==> src/rtl/rob_complete_arb.sv <==
// ROB completion arbiter: one holding buffer per functional unit,
// round-robin grant to the ROB/CDB, with branch-rollback squash.
module rob_complete_arb #(
  parameter int NUM_REQ   = 4,
  parameter int ROB_IDX_W = 5,
  parameter int PR_IDX_W  = 6
) (
  input  logic                          clock,
  input  logic                          reset,
  input  logic                          en,
  input  logic [NUM_REQ-1:0]            req_valid,
  input  logic [NUM_REQ*ROB_IDX_W-1:0]  req_rob_idx,
  input  logic [NUM_REQ*PR_IDX_W-1:0]   req_T_idx,
  output logic [NUM_REQ-1:0]            req_ready,
  input  logic [ROB_IDX_W-1:0]          rob_head_idx,
  input  logic                          rollback_en,
  input  logic [ROB_IDX_W-1:0]          rollback_idx,
  output logic                          complete_en,
  output logic [ROB_IDX_W-1:0]          complete_ROB_idx,
  output logic [PR_IDX_W-1:0]           complete_T_idx,
  output logic [NUM_REQ-1:0]            grant
);

  localparam int RR_W = (NUM_REQ > 1) ? $clog2(NUM_REQ) : 1;

  logic [NUM_REQ-1:0]   buf_valid_q, buf_valid_d;
  logic [ROB_IDX_W-1:0] buf_rob_q [NUM_REQ];
  logic [ROB_IDX_W-1:0] buf_rob_d [NUM_REQ];
  logic [PR_IDX_W-1:0]  buf_t_q [NUM_REQ];
  logic [PR_IDX_W-1:0]  buf_t_d [NUM_REQ];
  logic [RR_W-1:0]      rr_q, rr_d;

  logic [ROB_IDX_W-1:0] in_rob [NUM_REQ];
  logic [PR_IDX_W-1:0]  in_t [NUM_REQ];
  logic [NUM_REQ-1:0]   squash;
  logic [NUM_REQ-1:0]   in_drop;
  logic [NUM_REQ-1:0]   eligible;
  logic [RR_W-1:0]      grant_idx;
  logic                 any_elig;
  logic                 dup_rob;

  // Ages are distances from the ROB head, so wrap-around compares cleanly.
  function automatic logic younger(
    input logic [ROB_IDX_W-1:0] x,
    input logic [ROB_IDX_W-1:0] b,
    input logic [ROB_IDX_W-1:0] h
  );
    logic [ROB_IDX_W-1:0] ax;
    logic [ROB_IDX_W-1:0] ab;
    ax = x - h;
    ab = b - h;
    return ax > ab;
  endfunction

  function automatic logic [RR_W-1:0] wrap_add(
    input logic [RR_W-1:0] a,
    input int              k
  );
    int s;
    s = int'(a) + k;
    if (s >= NUM_REQ) s = s - NUM_REQ;
    return RR_W'(s);
  endfunction

  always_comb begin
    squash  = '0;
    in_drop = '0;
    for (int i = 0; i < NUM_REQ; i++) begin
      in_rob[i]  = req_rob_idx[i*ROB_IDX_W +: ROB_IDX_W];
      in_t[i]    = req_T_idx[i*PR_IDX_W +: PR_IDX_W];
      squash[i]  = rollback_en & buf_valid_q[i] &
                   younger(buf_rob_q[i], rollback_idx, rob_head_idx);
      in_drop[i] = rollback_en &
                   younger(in_rob[i], rollback_idx, rob_head_idx);
    end
  end

  assign eligible = buf_valid_q & ~squash;

  always_comb begin
    grant_idx = '0;
    any_elig  = 1'b0;
    for (int k = 0; k < NUM_REQ; k++) begin
      if (!any_elig && eligible[wrap_add(rr_q, k)]) begin
        any_elig  = 1'b1;
        grant_idx = wrap_add(rr_q, k);
      end
    end
  end

  always_comb begin
    complete_en      = en & any_elig;
    grant            = '0;
    complete_ROB_idx = '0;
    complete_T_idx   = '0;
    if (complete_en) begin
      grant            = NUM_REQ'(1) << grant_idx;
      complete_ROB_idx = buf_rob_q[grant_idx];
      complete_T_idx   = buf_t_q[grant_idx];
    end
    req_ready = en ? (~buf_valid_q | grant) : '0;
  end

  always_comb begin
    buf_valid_d = buf_valid_q;
    buf_rob_d   = buf_rob_q;
    buf_t_d     = buf_t_q;
    rr_d        = rr_q;
    if (en) begin
      if (complete_en) rr_d = wrap_add(grant_idx, 1);
      for (int i = 0; i < NUM_REQ; i++) begin
        if (grant[i] | squash[i]) buf_valid_d[i] = 1'b0;
        // Freed this cycle by a grant: reload at the same edge.
        if (req_valid[i] & req_ready[i] & ~in_drop[i]) begin
          buf_valid_d[i] = 1'b1;
          buf_rob_d[i]   = in_rob[i];
          buf_t_d[i]     = in_t[i];
        end
      end
    end
  end

  always_ff @(posedge clock) begin
    if (reset) begin
      buf_valid_q <= '0;
      rr_q        <= '0;
      for (int i = 0; i < NUM_REQ; i++) begin
        buf_rob_q[i] <= '0;
        buf_t_q[i]   <= '0;
      end
    end else begin
      buf_valid_q <= buf_valid_d;
      rr_q        <= rr_d;
      buf_rob_q   <= buf_rob_d;
      buf_t_q     <= buf_t_d;
    end
  end

  always_comb begin
    dup_rob = 1'b0;
    for (int i = 0; i < NUM_REQ; i++) begin
      for (int j = i + 1; j < NUM_REQ; j++) begin
        if (buf_valid_q[i] && buf_valid_q[j] &&
            buf_rob_q[i] == buf_rob_q[j])
          dup_rob = 1'b1;
      end
    end
  end

  // Requesters must never hold the same ROB entry twice.
  dup_rob_a: assert property (
    @(posedge clock) disable iff (reset) !dup_rob
  );

endmodule

==> config.mk <==
export PLATFORM = asap7
export DESIGN_NAME = rob_complete_arb
export DESIGN_NICKNAME = d
export VERILOG_FILES = /design/src/rtl/rob_complete_arb.sv
export SDC_FILE = /design/constraint.sdc
export NUM_CORES = 1
export LEC_CHECK = 0
export ABC_AREA = 1
export BUFFER_PORTS_ARGS = -buffer_cell BUFx2_ASAP7_75t_R
export CAP_MARGIN = 20
export CORE_ASPECT_RATIO = 1.25
export CORE_MARGIN = 1.2
export CORE_UTILIZATION = 55
export CORNER = TC
export DETAILED_ROUTE_END_ITERATION = 12
export GPL_ROUTABILITY_DRIVEN = 0
export PLACE_DENSITY = 0.81
export RECOVER_POWER = 50
export SLEW_MARGIN = 20
export SYNTH_ARGS = -nofsm -noshare
export SYNTH_HDL_FRONTEND = slang
export SYNTH_SLANG_ARGS = --single-unit
==> constraint.sdc <==
# times in ps, capacitances in fF
create_clock -name clock -period 1105 [get_ports clock]
set_clock_uncertainty 10 [all_clocks]
set_input_delay 110.5 -clock clock [delete_from_list [all_inputs] [get_ports clock]]
set_output_delay 110.5 -clock clock [all_outputs]
set_load 1 [all_outputs]
---- Word level (Yosys, flattened, before mapping) ----
Index checks and enable logic that the tools add are counted.
operators by class
  $add $sub $neg .......................... 18
  $lt $le $gt $ge ......................... 18
  shift-type cells ........................ 1
  multiplexer cells ....................... 39
  bitwise operators ....................... 34
  reduce and logical (&&, ||, !) cells .... 19
operators by type and width
  kind                   number
  $sub A5 B5 Y5          9
  $gt A5 B5 Y1           8
  $and A1 B1 Y1          21
  $mux W2                9
  $mux W6                3
  $reduce_and A2 Y1      9
  $mux W1                16
  $ge A3 B3 Y1 const B   5
  $mux W5                3
  $bmux W6 S2            1
  $lt A2 B3 Y1 const B   4
  $bmux W5 S2            1
  $sub A2 B1 Y2 const B  5
  $bmux W1 S2            4
  $mux W4                2
  $not A4 Y4             2
  $reduce_bool A2 Y1     4
  $add A2 B1 Y3 const B  2
  $add A2 B2 Y3 const B  2
  $and A4 B4 Y4          1
  $not A1 Y1             4
  $or A1 B1 Y1           4
  $or A4 B4 Y4           1
  $shl A1 B2 Y4 const A  1
  other kinds (4)        8
word-level totals
  flip-flop bits (word level) ............. 50
  input port bits ......................... 62

---- Longest topological paths before layout ----
Gate-level depths: netlist of run 1.
  depth in word-level cells ............... 25
  depth in mapped cells ................... 25

---- Least setup slack after synthesis of run 1 ----
No wires, ideal clock.
  path type ............................... input port to output port
  start point ............................. in rob_head_idx[0]
  end point ............................... out complete_ROB_idx[0]
  data arrival time ....................... 692.3 ps
  data required time ...................... 984.5 ps
  slack ................................... 292.2 ps
  stages on the path ...................... 23
  buffers on the path ..................... 3
  cell sequence ........................... BUFx2 > INVx1 > OR2x2 > FAx1 > INVx1 > FAx1 > BUFx2 > AO22x1 > OAI22x1 > NOR2x1 > OAI21x1 > AOI21x1 > OAI21x1 > NAND2x2 > NAND2x1 > NOR2x1 > NAND2x1 > NAND2x2 > INVx4 > NOR2x1 > BUFx2 > AOI22x1 > AOI21x1
between the ends
  word-level cells in the longest chain between the ends .. 22
  elaborated cells on any way between the ends .. 43
  classes of those cells .................. add/sub: 5; order compare: 4; mux: 20; bitwise: 8; reduce/logical: 6
ends and longest elaborated chain
  what                                         RTL line  source
  start: declaration                           15        input logic [ROB_IDX_W-1:0] rob_head_idx,
  $sub A5 B5 Y5 (on tied branches)             50, 51
  $gt A5 B5 Y1                                 52        return ax > ab;
  $and A1 B1 Y1                                71        squash[i] = rollback_en & buf_valid_q[i] &
  $not A4 Y4 *                                 78        assign eligible = buf_valid_q & ~squash;
  $and A4 B4 Y4 *                              78
  $bmux W1 S2                                  84        if (!any_elig && eligible[wrap_add(rr_q, k)]) begin
  $mux W1 (not written as such)                84
  $mux W1                                      84
  [5 not listed]                               n/a
  $mux W1                                      84
  $logic_not A1 Y1                             84
  $logic_and A1 B1 Y1                          84
  $mux W2                                      84
  $not A2 Y3 (not written as such)             98        complete_ROB_idx = buf_rob_q[grant_idx];
  $bmux W5 S2                                  98
  $mux W5 (not written as such) (2 in series)  98
  $mux W5 *                                    96        if (complete_en) begin
  end: declaration                             19        output logic [ROB_IDX_W-1:0] complete_ROB_idx,
Mark *: on every way between the ends. The rest lies on a longest branch, timed or not. The select of a mux whose other input is x is not followed.

---- Worst setup path after layout of run 1 ----
  start point ............................. in rob_head_idx[1]
  end point ............................... out req_ready[3]
between the ends
  word-level cells in the longest chain between the ends .. 21
  elaborated cells on any way between the ends .. 42
  classes of those cells .................. add/sub: 5; order compare: 4; shift: 1; mux: 18; bitwise: 8; reduce/logical: 6
ends and longest elaborated chain
  what                                                   RTL line  source
  $sub A5 B5 Y5 (on tied branches)                       50, 51
  $gt A5 B5 Y1                                           52
  $and A1 B1 Y1                                          71
  $not A4 Y4 *                                           78
  $and A4 B4 Y4 *                                        78
  $bmux W1 S2                                            84
  $mux W1 (not written as such)                          84
  $mux W1                                                84
  [5 not listed]                                         n/a
  $mux W1                                                84
  $logic_not A1 Y1                                       84
  $logic_and A1 B1 Y1                                    84
  $mux W2 / $mux W1 (equally long branches)              84
  $shl A1 B2 Y4 / $and A1 B1 Y1 (equally long branches)  97, 92
  $mux W4 *                                              96
  $or A4 B4 Y4 *                                         101       req_ready = en ? (~buf_valid_q | grant) : '0;
  $mux W4 *                                              101
  end: declaration                                       14        output logic [NUM_REQ-1:0] req_ready,
Marks and branches as above.

==> impl_metrics.ini, run 1 <==
[outcome]
status = finished clean

[critical_path]
crit_start = rob_head_idx[1]
worstReg2RegStart = buf_rob_q[6]
r2r_cells = 19
cp-end-kind = output pin
cp_num_buf_inv = 5
cp_slowest_cell = FAx1
crit_cells = 18
start_kind = input pin
critical_path.top_delay_family = buffers and inverters
worstPathCellList = BUFx2 > INVx1 > FAx1 > INVx1 > OA22x2 > OAI21x1 > NAND2x1 > OAI21x1 > OAI21x1 > AOI21x1 > OAI21x1 > NAND2x1 > AND3x1 > NOR2x1 > NAND2x1 > INVx4 > OAI21x1 > BUFx2
cp_common_cell = OAI21x1
cp_max_fo = 18
crit_type = input pin to output pin
crit_arrival_ps = 928
max_stage_delay_ps = 168
critPathRequiredTime_ps = 985

[floorplanning]
die_w_um = 12.8
die_y_um = 15.4
rows = 47
io_pins = 82
die_area_um2 = 197
start_util_pct = 56.7
coreArea_um2 = 131

[cells_and_area]
multi_input_area_um2 = 51.4
syn2layout_area_growth_pct = 8.65
fin_nets = 774
nFillCells = 702
stdcell_count = 785
drive_above_1_share_pct = 24.2
post-route-util_pct = 61.6
antennaDiodeCount = 0
register_area_um2 = 14.6

[job]
cap_violations = 0

[detailed_routing]
dr_wl_m3_um = 873
m2_length_um = 522
drc_errors = 0
post_drt_wl_per_cell_um = 2.12
drt.antenna.violating_nets = 0
route.vias.total = 5535
dr_wl_m4_um = 207
finalWirelength_um = 1660
dr.first_iter.drc_count = 116
drtPass1Iterations = 4
avgViaCountPerCell = 7.05

[timing]
hold-worst-slack_ps = 54.9
slew_viol_final = 0
clock.fmax_mhz = 954
relSlewSlack_pct = 30.3
hold_violations = 0
fin_crit_ps = 1048
setup_viol = 0
period_share_pct = 94.9
finalSetupTns_ps = 0
rsz0062_at_grt = false
setup_ws_ps = 56.6
tightest_slew_ps = 223

[grt]
grt.overflow.total = 0
grtUsageTotal_pct = 10.5
grt_max_degree = 48
grt_pass1_vias = 5402
grt_pass1_wl_um = 2620

[placed_design]
placed_cells = 777
place_hpwl_um = 1380
io_buffers = 81
dp_slack_ps = 89.5

[clocking]
clkSinkCount = 50
htreeDepth = 2
cts_resized = 0
postCtsSetupBuffers = 0
cts-root-buf = BUFx4
cts_inserted_buffers = 5
clk_latency_ps = 60
clock_path_buffers = 2
cts_tree = built
clk_pin_slew_ps = 28
ctsHoldBuffers = 0

[min_path]
holdPathStages = 3
hold_class = flop to flop
hp-start = buf_t_q[13]

[yosys]
synth.avg_cell_area_um2 = 0.117
ys_seq_area_share_pct = 19.7
synth_cell_types = 33
ys_seq_elements = 50
netlist_area_um2 = 74.2
synth_warnings = 1
synth_nets = 718
syn_inst = 634

[pwr]
peakVddDrop_uv = 2020
leakage_nw = 58.9
power-per-cell-area_nw_per_um2 = 5360
[final timing paths]
check                   end  slack, ps
max            req_ready[3]         57
min             buf_t_q[13]         55
max reg2reg  buf_valid_q[0]        298
min reg2reg     buf_t_q[13]         55
[kinds of logic (layout without fill, tap and decap cells)]
logic type                 after synthesis  after routing  share of synthesized area, %
DFF                                     50             50                          19.7
and+or+nand+nor                        158            158                          21.4
AOI/OAI and AO/OA                      224            224                          34.9
adders and majority gates               26             26                          6.76
buffers and inverters                  146            203                          10.8
xor gates and xnor gates                30             30                          6.49
[worst reg2reg max path, delay by kind of cell, from the launching register on]
family / cells / stage delay, ps
flops: 1 / 52
simple gates: 5 / 264
buf+inv: 4 / 131
compound gates: 8 / 215
fa+ha+maj: 2 / 126
[layer usage]
metal / GRT usage [%] / share of wire [%] / vias to the layer above
M4: 2.98 / 12 / 55
M7: 0 / 0 / -
M6: 0 / 0.12 / 0
M5: 2.37 / 3.3 / 2
M1: - / - / 2110
M3: 23.5 / 53 / 380
M2: 21.6 / 31 / 2988
[layout by cell type (no fill, tap or decap), types with 8 or more instances in the layout]
cell	count
OA21x2	8
FAx1	22
NAND2x1	74
XNOR2x2	13
NOR2x1	34
XOR2x2	17
AO21x1	28
NAND3x1	24
DFFHQNx1	50
INVx1	108
AND2x2	19
AOI21x1	82
AOI22x1	13
OAI21x1	79
BUFx2	83
[sequential cells by signal (all words and copies together) (netlist names)]
name,flops
buf_rob_q,20
buf_t_q,24
buf_valid_q,4
rr_q,2
[power by group]
part           switching, mW  internal [mW]
registers            0.00859         0.0709
clock network         0.0171         0.0104
logic                  0.208          0.117
total                  0.233          0.199
[cell usage after synthesis, drive strengths merged]
master  count  area [µm²]
AO22        2       0.262
AO221       5       0.729
AOI22      13        1.90
OR3         1      0.0875
AND3        1      0.0875
AOI21      82        9.56
DFFHQN     50        14.6
OAI22       1       0.146
BUF        34        2.96
NAND3      24        3.85
XOR2       17        2.73
FA         22        4.49
OA21        8       0.816
OAI21      79        9.21
OA22        3       0.437
AO21       28        2.45
XNOR2      13        2.08
OR2         3       0.262
OA211       3       0.350
NOR2       34        3.03
AND2       19        1.66
MAJ         4       0.525
INV       112        5.06
NAND2      76        6.88
[through the flow]
step | instance area [µm²] | power (mW)
after global placement | 80.0 | 0.401
after detailed placement | 80.0 | 0.406
final | 80.6 | 0.432
after floorplan | 74.2 | 0.366
after CTS | 80.7 | 0.432
after global routing | 80.6 | 0.448
[final cells by class]
type,count,share of cell area (%)
repair buffers,83,7.55
multi-input cells,438,63.8
clock buffers,7,0.814
flip-flops and latches,50,18.1
well taps,94,3.40
clock inverters,1,0.0905
inverters,112,6.28
Power figures use the tool's default switching activity.
==> run 2, diff against run 1 <==
--- a/config.mk
+++ b/config.mk
@@ -14,8 +14,9 @@
 export CORNER = TC
 export DETAILED_ROUTE_END_ITERATION = 12
 export GPL_ROUTABILITY_DRIVEN = 0
-export PLACE_DENSITY = 0.81
+export PLACE_DENSITY = 0.78
 export RECOVER_POWER = 50
+export REMOVE_ABC_BUFFERS = 1
 export SLEW_MARGIN = 20
 export SYNTH_ARGS = -nofsm -noshare
 export SYNTH_HDL_FRONTEND = slang
==> run 2 against run 1 <==
- final area up 0.22%
- cell count up 0.13%
- critical path depth up 2
- combinational power about the same
- critical endpoint is now complete_ROB_idx[4]
- clock power up 9.5%
- total power up 0.59%
- highest routed layer is now M5
- setup slack better by 7.0 ps
- sequential power about the same
- largest power group unchanged
- fmax up 0.67%
- first-iteration DRC count down 16%
- non-clock buffer count up 1
==> impl_metrics.ini, run 2 (synthesized netlist as in run 1, its figures left out) <==
[detailed_routing]
avgViaCountPerCell = 7.03
drc_errors = 0
drtPass1Iterations = 4
dr.first_iter.drc_count = 98
route.vias.total = 5523
post_drt_wl_per_cell_um = 2.10
finalWirelength_um = 1650
drt.antenna.violating_nets = 0

[timing]
tightest_slew_ps = 196
clock.fmax_mhz = 960
finalSetupTns_ps = 0
relSlewSlack_pct = 38.7
period_share_pct = 94.2
rsz0062_at_grt = false
fin_crit_ps = 1041
setup_viol = 0
hold_violations = 0
slew_viol_final = 0

[job]
cap_violations = 0

[cells_and_area]
regMostFlops = buf_t_q
post-route-util_pct = 61.7
largest_reg_flops = 24
syn2layout_area_growth_pct = 8.89
antennaDiodeCount = 0
fin_nets = 775
nFillCells = 733
largest_registers = buf_t_q (24), buf_rob_q (20), buf_valid_q (4)
final_area_um2 = 80.7
layout_commonest_cell = INVx1
layout_common_cells = 108 x INVx1, 82 x AOI21x1, 81 x BUFx2, 79 x OAI21x1, 74 x NAND2x1
drive_above_1_share_pct = 24.3

[floorplanning]
io_pins = 82
die_w_um = 12.8
start_util_pct = 56.7
die_area_um2 = 197
coreArea_um2 = 131
rows = 47
die_y_um = 15.4

[critical_path]
cp_max_fo = 18
critPathRequiredTime_ps = 985
start_kind = input pin
cp-end-kind = output pin
crit_arrival_ps = 921
crit_type = input pin to output pin

[clocking]
clock_path_buffers = 2
cts-root-buf = BUFx4
clk_pin_slew_ps = 32
clkSinkCount = 50
cts_inserted_buffers = 5
clk_latency_ps = 61
postCtsSetupBuffers = 0
ctsHoldBuffers = 0
cts_tree = built
cts_resized = 0
htreeDepth = 2

[grt]
grtUsageTotal_pct = 10.3
grt_use_m2_pct = 21.3
busiest_layer = M3
grtUsagem3_pct = 23.1
use_m4_pct = 2.01
grt_max_degree = 33
grt.overflow.total = 0
grt_pass1_vias = 5416
grt_pass1_wl_um = 2600

[placed_design]
place_hpwl_um = 1380
io_buffers = 81
dpl-instance-area_um2 = 80.1

[pwr]
peakVddDrop_uv = 3290
leakage_nw = 59.2
power-per-cell-area_nw_per_um2 = 5380

[outcome]
status = finished clean

[min_path]
hold_class = flop to flop
==> run 2: path summary, 6_finish.rpt <==
kind                   start                   to  slack (ps)  depth (start not counted)
max          rob_head_idx[1]  complete_ROB_idx[4]          64                         20
min              buf_t_q[20]          buf_t_q[20]          54                          3
max reg2reg     buf_rob_q[0]        buf_rob_q[18]         314                         20
min reg2reg      buf_t_q[20]          buf_t_q[20]          54                          3
==> run 2: cell type report <==
| cell class | count | area [µm²] | area share (%) |
|---|---|---|---|
| Clock buffer | 5 | 0.510 | 0.632 |
| Clock inverter | 3 | 0.306 | 0.379 |
| Inverter | 112 | 5.06 | 6.27 |
| Multi-Input combinational cell | 438 | 51.4 | 63.6 |
| Sequential cell | 50 | 14.6 | 18.1 |
| Tap cell | 94 | 2.74 | 3.39 |
| Timing Repair Buffer | 84 | 6.17 | 7.64 |
==> run 2: report_power, final <==
group	internal (mW)	switching [mW]	leakage (nW)
logic	0.117	0.208	47.1
registers	0.0709	0.00833	11.1
clock network	0.00999	0.0201	0.981
total	0.198	0.236	59.2
==> run 2: routing by layer <==
metal / vias up / routed length, µm
M3: 373 / 860
M2: 2947 / 528
M1: 2112 / -
M4: 91 / 174
M5: 0 / 86
M6: 0 / 0
M7: - / 0
==> run 2: critical path, stage by stage <==
cell     delay (ps)
BUFx2            24
INVx1            68
FAx1            164
INVx1            76
OA22x2           45
OAI21x1          10
NAND2x1          13
OAI21x1          14
OAI21x1          17
AOI21x1          26
OAI21x1          16
NAND2x1          35
AND3x1           36
NOR2x1           12
NAND2x1          72
INVx4            32
NOR2x1           70
AOI22x1          29
AOI21x1          18
BUFx2            23
==> run 2: through the flow <==
step / power [mW] / hold slack, ps / setup slack, ps / instances
6_report: 0.434 / 54.3 / 63.5 / 786
5_1_grt: 0.451 / 57.1 / 30.2 / 786
3_3_place_gp: 0.404 / 54.3 / 112 / 778
3_5_place_dp: 0.408 / 55.1 / 92.1 / 778
4_1_cts: 0.436 / 54.8 / 86.0 / 786
2_1_floorplan: 0.345 / 51.9 / 110 / 600
==> run 3, diff against run 2 <==
--- a/config.mk
+++ b/config.mk
@@ -14,7 +14,7 @@
 export CORNER = TC
 export DETAILED_ROUTE_END_ITERATION = 12
 export GPL_ROUTABILITY_DRIVEN = 0
-export PLACE_DENSITY = 0.78
+export PLACE_DENSITY = 0.86
 export RECOVER_POWER = 50
 export REMOVE_ABC_BUFFERS = 1
 export SLEW_MARGIN = 20
==> run 3 against run 2 <==
- via count increased by 1.2%
- clock-buffer cell count unchanged
- global-route usage increased by 0.059 points
- die area unchanged
- register-to-register slack got worse by 4 ps
- combinational power about the same
- highest routed layer unchanged
==> impl_metrics.ini, run 3 (synthesized netlist as in run 1, its figures left out) <==
[floorplanning]
start_util_pct = 56.7
coreArea_um2 = 131
die_w_um = 12.8
die_y_um = 15.4
io_pins = 82
die_area_um2 = 197
rows = 47

[cells_and_area]
syn2layout_area_growth_pct = 8.85
layout_common_cells = 108 x INVx1, 82 x AOI21x1, 81 x BUFx2, 79 x OAI21x1, 73 x NAND2x1
largest_reg_flops = 24
largest_registers = buf_t_q (24), buf_rob_q (20), buf_valid_q (4)
drive_above_1_share_pct = 24.3
antennaDiodeCount = 0
regMostFlops = buf_t_q
nFillCells = 693
fin_nets = 774
layout_commonest_cell = INVx1

[timing]
rsz0062_at_grt = false
clock.fmax_mhz = 957
relSlewSlack_pct = 31.0
slew_viol_final = 0
tightest_slew_ps = 221
finalSetupTns_ps = 0
fin_crit_ps = 1045
setup_viol = 0
hold_violations = 0
period_share_pct = 94.6

[grt]
grt_pass1_vias = 5557
grtUsageTotal_pct = 10.4
grt_pass1_wl_um = 2640
grt.overflow.total = 0
grt_max_degree = 47

[detailed_routing]
m2_length_um = 507
drt.antenna.violating_nets = 0
drtPass1Iterations = 4
finalWirelength_um = 1660
dr.first_iter.drc_count = 86
avgViaCountPerCell = 7.12
dr_wl_m4_um = 158
post_drt_wl_per_cell_um = 2.11
dr_wl_m3_um = 894
drc_errors = 0
route.vias.total = 5587

[clocking]
ctsHoldBuffers = 0
clkSinkCount = 50
htreeDepth = 2
cts_tree = built
cts_resized = 0
clk_pin_slew_ps = 33
clock_path_buffers = 2
cts-root-buf = BUFx4
cts_inserted_buffers = 5
postCtsSetupBuffers = 0
clk_latency_ps = 61

[min_path]
hold_class = flop to flop
holdPathStages = 3

[critical_path]
cp_num_buf_inv = 4
critical_path.top_delay_family = simple AND/OR/NAND/NOR gates
crit_type = input pin to output pin
crit_arrival_ps = 925
cp_common_cell = OAI21x1
worstPathCellList = BUFx2 > INVx1 > FAx1 > INVx1 > NOR2x1 > AO21x1 > AOI21x1 > OAI21x1 > OAI21x1 > AOI21x1 > OAI21x1 > NAND2x1 > NAND3x1 > OAI21x1 > NAND2x1 > NOR2x1 > AOI22x1 > AOI21x1 > BUFx2
r2r_cells = 18
cp-end-kind = output pin
start_kind = input pin
cp_max_fo = 15
critPathRequiredTime_ps = 985
cp_slowest_cell = FAx1
crit_cells = 19
max_stage_delay_ps = 178

[pwr]
power-per-cell-area_nw_per_um2 = 5380
leakage_nw = 59.2
peakVddDrop_uv = 2410
power_uw = 435

[placed_design]
place_hpwl_um = 1380
io_buffers = 81

[job]
cap_violations = 0

[outcome]
status = finished clean
## run 3: changes by cell type in the layout (fill, tap and decap cells not counted), sizes merged
cell / before / now
BUF: 89 / 88
## run 3: layout make-up
type | count | area, µm² | share of cell area (%)
Timing Repair Buffer | 83 | 6.08 | 7.53
Sequential cell | 50 | 14.6 | 18.1
Inverter | 112 | 5.06 | 6.27
Clock buffer | 5 | 0.510 | 0.632
Multi-Input combinational cell | 438 | 51.4 | 63.7
Clock inverter | 3 | 0.306 | 0.379
Tap cell | 94 | 2.74 | 3.40
## run 3: tightest hold or removal path, delay by kind of cell (launching register included)
kind / cells / cell delay (ps)
flip-flops: 1 / 56
buffers and inverters: 1 / 11
AO/OA/AOI/OAI: 2 / 17
## run 3: path summary, 6_finish.rpt
| kind | from | endpoint | slack, ps |
|---|---|---|---|
| max | rob_head_idx[1] | complete_ROB_idx[1] | 60 |
| min | buf_t_q[21] | buf_t_q[21] | 55 |
| max reg2reg | buf_rob_q[5] | buf_rob_q[7] | 310 |
| min reg2reg | buf_t_q[21] | buf_t_q[21] | 55 |
## run 3: metal layers
layer  vias to the layer above  part of all wire (%)  track usage (%)
M1                        2111                     -                -
M2                        3006                    31             20.1
M3                         384                    54             24.0
M4                          86                   9.5             1.99
M5                           0                   5.8             3.82
M6                           0                     0                0
M7                           -                     0                0
## run 3: metrics by stage
| stage | hold slack [ps] | utilization [%] | area (µm²) | std cells | worst slack (ps) |
|---|---|---|---|---|---|
| after floorplan | 51.9 | - | 71.2 | 600 | 110 |
| after global placement | 55.2 | 61.1 | 80.0 | 777 | 106 |
| after detailed placement | 56.1 | 61.1 | 80.0 | 777 | 82.3 |
| after CTS | 55.7 | 61.8 | 80.8 | 785 | 77.5 |
| after global routing | 58.1 | 61.7 | 80.7 | 785 | 26.7 |
| final | 55.1 | 61.7 | 80.7 | 785 | 59.7 |
## run 3: power by group
part           internal (mW)  switching (mW)
logic                  0.117           0.208
registers             0.0709         0.00839
clock network        0.00999          0.0201
total                  0.198           0.237
